### src/rtl/partial_product_sequencer.sv
// partial_product_sequencer
//
// Sequences an unsigned HBits x HBits shift-and-add multiplication for an
// external accumulator. For each accepted start it issues a one-cycle clear
// pulse and then one partial product per multiplier bit, LSB first. The
// partial products sum to multiplicand * multiplier.
//
// Ports
//   clk          : single clock, all state updates on its rising edge
//   reset        : synchronous active-low reset
//   start        : request a new multiplication (accepted in IDLE or DONE)
//   multiplicand : operand A, captured on an accepted start
//   multiplier   : operand B, captured on an accepted start
//   pp           : registered partial product for the accumulator data input
//   sys_reset    : registered one-cycle accumulator clear pulse
//   ready        : registered, low only while partial products are issued
//   busy         : registered, high from accepted start until DONE
//   done         : registered one-cycle pulse on entry to DONE

module partial_product_sequencer #(
    parameter int NBits = 16
) (
    input  logic                 clk,
    input  logic                 reset,
    input  logic                 start,
    input  logic [NBits/2-1:0]   multiplicand,
    input  logic [NBits/2-1:0]   multiplier,
    output logic [NBits-1:0]     pp,
    output logic                 sys_reset,
    output logic                 ready,
    output logic                 busy,
    output logic                 done
);

    localparam int HBits = NBits / 2;
    localparam int IdxW  = (HBits > 1) ? $clog2(HBits) : 1;
    localparam logic [IdxW-1:0] LastIdx = IdxW'(HBits - 1);

    typedef enum logic [1:0] {
        IDLE  = 2'd0,
        CLEAR = 2'd1,
        SHIFT = 2'd2,
        DONE  = 2'd3
    } state_t;

    state_t            state, state_next;
    logic [HBits-1:0]  a_reg, a_next;
    logic [HBits-1:0]  b_reg, b_next;
    logic [IdxW-1:0]   idx, idx_next;

    logic [NBits-1:0]  pp_next;
    logic              sys_reset_next;
    logic              ready_next;
    logic              busy_next;
    logic              done_next;

    // Next-state and next-output logic. The outputs are registered, so they
    // are derived from the state being entered rather than the current one;
    // this keeps each output aligned with the state it describes.
    always_comb begin
        state_next = state;
        a_next     = a_reg;
        b_next     = b_reg;
        idx_next   = idx;

        case (state)
            IDLE, DONE: begin
                if (start) begin
                    a_next     = multiplicand;
                    b_next     = multiplier;
                    idx_next   = '0;
                    state_next = CLEAR;
                end
            end
            CLEAR: begin
                idx_next   = '0;
                state_next = SHIFT;
            end
            SHIFT: begin
                if (idx == LastIdx) begin
                    idx_next   = '0;
                    state_next = DONE;
                end else begin
                    idx_next = idx + 1'b1;
                end
            end
            default: begin
                state_next = IDLE;
            end
        endcase

        // Zero-extend A to the full product width before shifting so the
        // top bits survive the largest shift.
        pp_next = '0;
        if (state_next == SHIFT && b_next[idx_next]) begin
            pp_next = {{HBits{1'b0}}, a_next} << idx_next;
        end

        sys_reset_next = (state_next == CLEAR);
        ready_next     = (state_next != SHIFT);
        busy_next      = (state_next == CLEAR) || (state_next == SHIFT);
        // Pulse only on the transition into DONE, not while parked there.
        done_next      = (state_next == DONE) && (state != DONE);
    end

    // State, operand and output registers with synchronous active-low reset
    // taking priority over everything, including a simultaneous start.
    always_ff @(posedge clk) begin
        if (!reset) begin
            state     <= IDLE;
            a_reg     <= '0;
            b_reg     <= '0;
            idx       <= '0;
            pp        <= '0;
            sys_reset <= 1'b0;
            ready     <= 1'b1;
            busy      <= 1'b0;
            done      <= 1'b0;
        end else begin
            state     <= state_next;
            a_reg     <= a_next;
            b_reg     <= b_next;
            idx       <= idx_next;
            pp        <= pp_next;
            sys_reset <= sys_reset_next;
            ready     <= ready_next;
            busy      <= busy_next;
            done      <= done_next;
        end
    end

endmodule

### config.mk
export PLATFORM = ihp-sg13g2
export DESIGN_NAME = partial_product_sequencer
export DESIGN_NICKNAME = d
export VERILOG_FILES = /design/src/rtl/partial_product_sequencer.sv
export SDC_FILE = /design/constraint.sdc
export NUM_CORES = 1
export LEC_CHECK = 0
export BUFFER_PORTS_ARGS = -buffer_cell sg13g2_buf_2
export CAP_MARGIN = 20
export CORE_ASPECT_RATIO = 1.75
export CORE_UTILIZATION = 39
export CTS_BUF_LIST = sg13g2_buf_8
export DETAILED_ROUTE_END_ITERATION = 6
export PLACE_DENSITY = 0.58
export SYNTH_ARGS = -nofsm -noshare
export SYNTH_HDL_FRONTEND = slang
export SYNTH_SLANG_ARGS = --single-unit
### constraint.sdc
create_clock -name clk -period 1.4 [get_ports clk]
set_clock_uncertainty 0.1 [all_clocks]
set_input_delay 0.35 -clock clk [delete_from_list [all_inputs] [get_ports clk]]
set_output_delay 0.35 -clock clk [all_outputs]
set_load 0.1 [all_outputs]
==> results.toml, run 1 <==
[status]
status = "finished, violations left"
violations = "setup timing"

[critical_path]
cp_max_fo = 7
reg2reg_from = "state[0]$_SDFF_PN0_"
cp-end-kind = "flip-flop"
required_ns = 1.34
crit_start = "state[0]$_SDFF_PN0_"
critPathBufInv = 3
critPathLaunchType = "flip-flop"
critPathSlowestCell = "dfrbpq_2"
ff2ff_setup_slack_ns = -0.05
path_cells = "buf_8 > nand2b_1 > buf_2 > nor2b_2 > o21ai_1 > buf_2 > nor3_2 > a22oi_1 > nor2b_2 > a21oi_1"
r2r_cells = 10
critPathKind = "flip-flop to flip-flop"
cp_top_family = "simple AND/OR/NAND/NOR gates"
worst-endpoint-arrival_ns = 1.39
reg2reg_to = "pp[6]$_SDFF_PN0_"
critPathMaxStageDelay_ns = 0.21

[place]
numPortBuffers = 37
dp.cells = 439
dp_hpwl_um = 7570
place_ws_ns = -0.247
dpl_cell_area_um2 = 5580
place.gp.congestion = 0.489

[layout]
largest_reg_flops = 15
postLayoutCellArea_um2 = 6030
num-fill-cells = 666
regArea_um2 = 1970
areaGrowthSynthToFinish_pct = 41.7
final_nets = 484
antennaDiodeCount = 0
post_layout_nonfiller_instances = 463
multi_input_area_um2 = 2120
drive_gt1_share_pct = 22.0

[sta]
layout_setup_ws_ns = -0.0483
setup-tns-final_ns = -0.342
tightest_slew_ns = 0.218
drv_fanout = 0
fin_crit_sh_pct = 103
slew_viol_final = 0
setup_viol = 11
hold_slack_ns = 0.206
rsz0062_at_grt = "yes"
finalHoldViolCount = 0
fmax_mhz = 690
slew_headroom_pct = 91.3
min_period_ns = 1.45

[grt]
antenna_found_initial = 0
overflow = 0
grt_pass1_wl_um = 15000
grt_pass1_vias = 2439
grt_usage_pct = 6.83
grt_max_degree = 9

[clock_network]
cts-root-buf = "buf_8"
cts_tree = "done"
clock_latency_ns = 0.17
cts_buffer_depth = 2
clk_pin_slew_ns = 0.03
h-tree-depth = 3
ctsHoldBuffers = 0
numClockSinks = 40
numCtsBuffers = 9

[synthesis]
yosys_warnings = 1
ys_ff_latch = 40
yosysUniqueCellTypes = 30
syn_inst = 283
yosysSeqAreaShare_pct = 46.1
syn_avg_cell_area_um2 = 15.0
yosys_most_used_dff = "dfrbpq_1"
netlist_area_um2 = 4250

[hold_path]
holdCritPathClass = "flip-flop to flip-flop"
hold_depth = 2
worstHoldStart = "a_reg[7]$_SDFF_PN0_"
hold_end = "a_reg[7]$_SDFF_PN0_"

[die]
die_y_um = 173
dieArea_um2 = 19700
tapCellCount = 0
die_w_um = 114
start_util_pct = 40.0
coreArea_um2 = 10600
rows = 36
ios = 39

[route]
wl_metal4_um = 528
drcViolationCount = 0
first_pass_iters = 4
routed_wl_um = 9380
wl_metal2_um = 5510
ant_nets = 0
first_iter_violations = 141
metal3WireLength_um = 3350
wl_per_cell_um = 20.3
avgViaCountPerCell = 5.30
vias = 2455

[pwr]
worst_ir_drop_vdd_uv = 5440
power.density_nw_per_um2 = 499
p_leak_uw = 0.310

[job]
cap_violations = 0
==> layout make-up <==
type | instances | share of cell area [%]
clock buffers | 9 | 3.52
inverters | 14 | 1.32
multi-input cells | 209 | 35.1
flip-flops and latches | 40 | 32.6
tie cells | 41 | 4.94
repair buffers | 150 | 22.5
==> worst register-to-register path: stages, from the launching register on <==
cell and delay (ns):
dfrbpq_2 0.21, buf_8 0.09, nand2b_1 0.08, buf_2 0.10, nor2b_2 0.04, o21ai_1 0.17
buf_2 0.14, nor3_2 0.04, a22oi_1 0.09, nor2b_2 0.21, a21oi_1 0.06
==> layer usage <==
layer	up-vias	part of all wire, %	global-route usage [%]
Metal5	-	0	0
Metal4	0	5.6	0.413
Metal3	68	36	8.86
Metal2	1047	59	19.0
Metal1	1340	-	-
==> through the flow <==
step                      total power (uW)  util, %
after global placement                2200     52.4
after detailed placement              2200     52.4
after CTS                             3010     56.0
after floorplan                       1990        -
final                                 3010     56.6
after global routing                  3150     56.6
==> placed cells by master (no fill, tap or decap), drive strengths merged <==
cell and instances:
and3 3, mux2 12, o21ai 27, a21oi 26, buf 159, nand4 3
inv 14, nand2 29, or2 5, tielo 1, xnor2 1, nand3b 4
a21o 4, nand3 23, and2 5, or3 2, nor2b 11, nor2 22
a22oi 14, dfrbpq 40, nand2b 9, a221oi 2, tiehi 40, nor3 6
mux4 1
==> power by group <==
part,total (uW),internal (uW),switching (uW)
Clock,761,471,290
Combinational,598,266,332
Sequential,1650,1620,28.4
==> how the worst max path moves through the flow <==
stage / slack (ns) / cells after the start / end
after global placement: -0.23 / 9 / pp[3]$_SDFF_PP0_
after detailed placement: -0.25 / 9 / pp[3]$_SDFF_PP0_
after global routing: -0.15 / 9 / pp[6]$_SDFF_PN0_
final: -0.05 / 10 / pp[6]$_SDFF_PN0_
after floorplan: -0.009 / 8 / pp[6]$_SDFF_PN0_
after CTS: -0.06 / 10 / pp[10]$_SDFF_PN0_
==> repair_timing <==
item,4_1_cts,5_1_grt
setup endpoints to repair,15,16
resized for setup,16,11
hold endpoints to repair,0,0
pin swaps,12,14
setup buffers,13,2
==> synth_stat cells, drive strengths merged, types with 4 or more instances <==
library cell / count / area [um2]
dfrbpq: 40 / 1960
nand2: 29 / 214
o21ai: 27 / 245
a21oi: 26 / 247
nand3: 23 / 209
nor2: 22 / 163
buf: 18 / 143
a22oi: 14 / 152
inv: 14 / 76.2
mux2: 12 / 218
nor2b: 11 / 107
nand2b: 9 / 81.6
nor3: 6 / 54.4
and2: 5 / 45.4
or2: 5 / 45.4
a21o: 4 / 50.8
nand3b: 4 / 50.8
==> logic make-up after synthesis <==
kind of cell / synth area share [%]
flip-flops: 46.1
buffers and inverters: 5.16
XOR/XNOR: 0.341
multiplexers: 6.01
AND/OR/NAND/NOR: 25.1
AO/OA/AOI/OAI: 17.0
other: 0.341
Note: power is estimated with default switching activity, not from simulation.
==> run 2, diff against run 1 <==
CORE_ASPECT_RATIO = 0.7   (was 1.75)
CTS_BUF_LIST = default   (was sg13g2_buf_8)
==> run 2 against run 1 <==
  * The flow still finishes with violations (setup timing)
  * Hold slack got worse by 0.011 ns
  * Combinational power about the same
  * Sequential power about the same
  * Die area is 0.87% lower
  * Setup slack lost 0.062 ns
  * Critical path depth shrank 1
  * Clock-buffer cell count stayed put
  * Fmax fell by 4.1%
  * Critical path type unchanged
==> results.toml, run 2 (synthesis results as in run 1) <==
[clock_network]
ctsHoldBuffers = 0
cts_buffer_depth = 2
cts-root-buf = "buf_4"
h-tree-depth = 3
cts_tree = "done"
clk_pin_slew_ns = 0.05
numClockSinks = 40
clock_latency_ns = 0.24
numCtsBuffers = 9

[route]
metal3WireLength_um = 4640
routed_wl_um = 9450
avgViaCountPerCell = 5.22
vias = 2384
wl_metal2_um = 4680
ant_nets = 0
first_iter_violations = 147
first_pass_iters = 4
drcViolationCount = 0
wl_metal4_um = 128
wl_per_cell_um = 20.7

[layout]
antennaDiodeCount = 0
drive_gt1_share_pct = 21.2
final_cell_mix = "buf_1, buf_2, tiehi, dfrbpq_1"
areaGrowthSynthToFinish_pct = 38.4
final_nets = 478
largest_reg_flops = 15
final_common_cell = "buf_1"
num-fill-cells = 610

[die]
start_util_pct = 41.2
dieArea_um2 = 19600
rows = 22
ios = 39
die_y_um = 122
tapCellCount = 0
die_w_um = 160
coreArea_um2 = 10300

[status]
violations = "setup timing"
status = "finished, violations left"

[place]
place.gp.congestion = 0.494
dp_hpwl_um = 7330
place_ws_ns = -0.279
numPortBuffers = 37

[sta]
slew_viol_final = 0
layout_setup_ws_ns = -0.110
tightest_slew_ns = 0.218
drv_fanout = 0
setup_viol = 13
slew_headroom_pct = 91.3
hold_slack_ns = 0.194
rsz0062_at_grt = "yes"
min_period_ns = 1.51
fmax_mhz = 662
finalHoldViolCount = 0
setup-tns-final_ns = -1.01
fin_crit_sh_pct = 108

[critical_path]
cp_max_fo = 7
required_ns = 1.41
critPathBufInv = 3
cp_top_family = "compound AO/OA/AOI/OAI gates"
cp-end-kind = "flip-flop"
reg2reg_to = "pp[5]$_SDFF_PN0_"
reg2reg_from = "state[0]$_SDFF_PN0_"
r2r_cells = 9
critPathKind = "flip-flop to flip-flop"
critPathLaunchType = "flip-flop"
ff2ff_setup_slack_ns = -0.11
path_cells = "buf_2 > buf_8 > mux2_1 > o21ai_1 > a21o_1 > buf_8 > mux2_1 > a22oi_1 > nor2_1"
worst-endpoint-arrival_ns = 1.52
critPathMaxStageDelay_ns = 0.23
critPathSlowestCell = "dfrbpq_2"

[pwr]
worst_ir_drop_vdd_uv = 10200
p_leak_uw = 0.303
power.density_nw_per_um2 = 466

[grt]
antenna_found_initial = 0
grt_pass1_wl_um = 15500
grt_usage_pct = 7.03
grt_max_degree = 9
grt_pass1_vias = 2611
overflow = 0

[hold_path]
worstHoldStart = "multiplier[1]"
hold_depth = 3
hold_end = "b_reg[1]$_SDFF_PN0_"
holdCritPathClass = "input port to flip-flop"

[job]
cap_violations = 0
run 2: changes by cell type in the layout (fill, tap and decap cells not counted), sizes merged:
cell	delta
buf	-6
run 2: how the worst max path moves through the flow:
stage	startpoint	endpoint	slack [ns]	depth (start not counted)
2_1_floorplan	start	pp[6]$_SDFF_PN0_	-0.009	8
3_3_place_gp	start	pp[6]$_SDFF_PN0_	-0.24	9
3_5_place_dp	start	pp[5]$_SDFF_PN0_	-0.28	9
4_1_cts	state[0]$_SDFF_PN0_	pp[5]$_SDFF_PN0_	-0.09	8
5_1_grt	idx[0]$_SDFF_PN0_	pp[5]$_SDFF_PN0_	-0.22	9
6_report	state[0]$_SDFF_PN0_	pp[5]$_SDFF_PN0_	-0.11	9
run 2: routing by layer:
layer	vias to the layer above	GRT usage, %	share of wire (%)
Metal1	1320	-	-
Metal2	1036	16.7	50
Metal3	28	12.1	49
Metal4	0	0	1.4
Metal5	-	0	0
run 2: final cells by class:
type	instances	area (um2)	area share, %
Inverter	14	76.2	1.29
Timing Repair Buffer	144	1310	22.3
Tie cell	41	298	5.05
Sequential cell	40	1970	33.4
Clock buffer	9	131	2.22
Multi-Input combinational cell	209	2100	35.7
run 2: power breakdown:
part	total [uW]	internal, uW	switching [uW]
clock network	493	235	257
registers	1650	1620	32.2
logic	599	267	332
total	2740	2120	621
run 2: repair_timing:
action	CTS	global route
pin swaps	3	16
resized for setup	8	17
setup buffers	15	12
endpoints found under the setup margin	20	23
run 2: per-stage QoR:
step | cell area, um2 | total power, uW | instances | utilization [%]
2_1_floorplan | 4600 | 1990 | 322 | -
3_3_place_gp | 5500 | 2190 | 429 | 53.2
3_5_place_dp | 5500 | 2200 | 429 | 53.2
4_1_cts | 5760 | 2720 | 452 | 55.7
5_1_grt | 5890 | 2880 | 457 | 56.9
6_report | 5890 | 2740 | 457 | 56.9
run 2: worst register-to-register path, stage by stage (launching register included):
cell	delay [ns]
dfrbpq_2	0.23
buf_2	0.11
buf_8	0.07
mux2_1	0.15
o21ai_1	0.12
a21o_1	0.18
buf_8	0.11
mux2_1	0.16
a22oi_1	0.11
nor2_1	0.06
==> run 3, diff against run 2 <==
ABC_AREA = 1   (was default)
PLACE_DENSITY = 0.59   (was 0.58)
==> run 3 against run 2 <==
  * Clock-buffer cell count is 7 higher
  * Critical endpoint is now pp[4]$_SDFF_PN0_
  * Area after synthesis down 13%
  * Fmax is 3.2% higher
  * Global-route usage down 1.1 points
  * Register-to-register slack better by 0.05 ns
  * Power down 6.8%
  * First-iteration DRC count decreased by 51%
  * Die area decreased by 9.9%
  * Sequential power hardly changed
  * Wire length is 26% lower
  * Final area fell by 14%
  * Non-clock buffer count down 33
  * The run still ends with setup timing unresolved
==> results.toml, run 3 <==
[job]
cap_violations = 0

[die]
die_y_um = 116
ios = 39
dieArea_um2 = 17600
coreArea_um2 = 9180
die_w_um = 151
tapCellCount = 0
rows = 21
start_util_pct = 40.2

[status]
status = "finished, violations left"
violations = "setup timing"

[critical_path]
critPathKind = "flip-flop to flip-flop"
path_cells = "xnor2_1 > buf_2 > nand3_1 > nand2_2 > inv_4 > buf_1 > buf_4 > nand2_1 > nand3_1 > nand3_1 > nand2_1 > nor2b_2"
critPathSlowestCell = "dfrbpq_2"
crit_top_cell = "nand3_1"
required_ns = 1.42
ff2ff_setup_slack_ns = -0.06
worst-endpoint-arrival_ns = 1.48
critPathLaunchType = "flip-flop"
critPathMaxStageDelay_ns = 0.20
cp_max_fo = 8
cp-end-kind = "flip-flop"

[clock_network]
numClockSinks = 40
cts-root-buf = "buf_4"
clk_pin_slew_ns = 0.04
cts_tree = "done"
cts_buffer_depth = 2
clock_latency_ns = 0.24
numCtsBuffers = 9
h-tree-depth = 3
ctsHoldBuffers = 0

[sta]
slew_headroom_pct = 91.3
setup_viol = 15
drv_fanout = 0
rsz0062_at_grt = "yes"
layout_setup_ws_ns = -0.0625
hold_slack_ns = 0.277
fin_crit_sh_pct = 104
setup-tns-final_ns = -0.616
slew_viol_final = 0
min_period_ns = 1.46
tightest_slew_ns = 0.219
finalHoldViolCount = 0
fmax_mhz = 684

[synthesis]
netlist_area_um2 = 3690
ys_ff_latch = 40
yosys_warnings = 1
syn_inst = 253
yosysUniqueCellTypes = 23
synthTopCellsByArea = "dfrbpq_1, nand2_1, nand3_1, nor2_1, inv_1"
yosysSeqAreaShare_pct = 53.0
synth_common_cells = "nand2_1, dfrbpq_1, nand3_1, inv_1, nor2_1"
syn_avg_cell_area_um2 = 14.6
synth.largest_area_cell = "dfrbpq_1"
yosysMostFrequentCell = "nand2_1"
yosys_most_used_dff = "dfrbpq_1"
synth_top_area_share_pct = 53.0

[route]
first_iter_violations = 72
vias = 1927
wl_per_cell_um = 17.2
routed_wl_um = 7030
first_pass_iters = 4
ant_nets = 0
drcViolationCount = 0
avgViaCountPerCell = 4.71

[pwr]
p_leak_uw = 0.273
worst_ir_drop_vdd_uv = 7630
power.density_nw_per_um2 = 502

[grt]
grt_pass1_vias = 2089
grt_max_degree = 9
grt_usage_pct = 5.91
overflow = 0
antenna_found_initial = 0
grt_pass1_wl_um = 11900

[layout]
antennaDiodeCount = 0
multi_input_area_um2 = 1540
final_nets = 423
num-fill-cells = 554
postLayoutCellArea_um2 = 5090
final_common_cell = "buf_1"
regArea_um2 = 1960
largest_reg_flops = 15
areaGrowthSynthToFinish_pct = 37.8
drive_gt1_share_pct = 20.8
final_cell_mix = "buf_1, nand2_1, buf_2, tiehi, dfrbpq_1"

[place]
numPortBuffers = 37
dpl_cell_area_um2 = 4720
place_ws_ns = -0.190
dp_hpwl_um = 5490
place.gp.congestion = 0.469

[hold_path]
holdCritPathClass = "input port to flip-flop"
==> run 3: changes by cell type in the layout (fill, tap and decap cells not counted), moves of 4 or more <==
cell     delta
buf_8       -5
nand3_1    +10
inv_1       +8
mux2_1     -12
a22oi_1    -14
nand2_1    +34
o21ai_1    -14
buf_2       -9
or2_1       -4
nor2b_1     +4
a21o_1      -4
nand2_2     +7
buf_1      -11
a21oi_1    -21
==> run 3: per-layer routing <==
metal / global-route usage (%) / wire length, um / up-vias
Metal3: 10.2 / 3450 / 14
Metal4: 0 / 41 / 0
Metal5: 0 / 0 / -
Metal2: 13.8 / 3540 / 821
Metal1: - / - / 1092
==> run 3: power by group <==
group | switching (uW) | internal, uW | total [uW]
registers | 9.62 | 1610 | 1620
clock network | 274 | 292 | 566
logic | 219 | 155 | 375
==> run 3: critical path, delay by kind of cell (launching register included) <==
kind / cells / cell delay, ns
xor+xnor: 1 / 0.12
buf+inv: 4 / 0.34
flops: 1 / 0.20
simple gates: 7 / 0.59
==> run 3: cells by family (layout without fill, tap and decap cells) <==
logic type,Yosys count,count (layout),synth area share [%]
simple gates,160,160,35.8
compound gates,16,16,3.93
other cells,2,41,0.393
xor+xnor,1,1,0.393
flops,40,40,53.0
buf+inv,34,151,6.48
==> run 3: final cells by class <==
class                           count  area share, %
Sequential cell                    40           38.6
Multi-Input combinational cell    177           30.3
Timing Repair Buffer              111           19.0
Tie cell                           41           5.84
Clock buffer                       16           3.56
Inverter                           24           2.71
==> run 3: final timing paths <==
path,from,end,cells after the start
setup / recovery,state[1]$_SDFF_PN0_,pp[4]$_SDFF_PN0_,12
hold / removal,multiplier[2],b_reg[2]$_SDFF_PN0_,3
setup reg to reg,state[1]$_SDFF_PN0_,pp[4]$_SDFF_PN0_,12
hold reg to reg,b_reg[2]$_SDFF_PN0_,b_reg[2]$_SDFF_PN0_,3
==> run 3: stage by stage <==
| step | cells | util (%) | power (uW) |
|---|---|---|---|
| after detailed placement | 379 | 51.4 | 1980 |
| after floorplan | 292 | - | 1870 |
| after global routing | 409 | 55.4 | 2670 |
| final | 409 | 55.4 | 2560 |
| after CTS | 407 | 54.9 | 2570 |
| after global placement | 379 | 51.4 | 1970 |
==> run 3: repair_timing <==
action,in CTS,in global routing
pin swaps,15,6
setup buffers,12,5
setup endpoints to repair,15,16
resized for setup,9,8
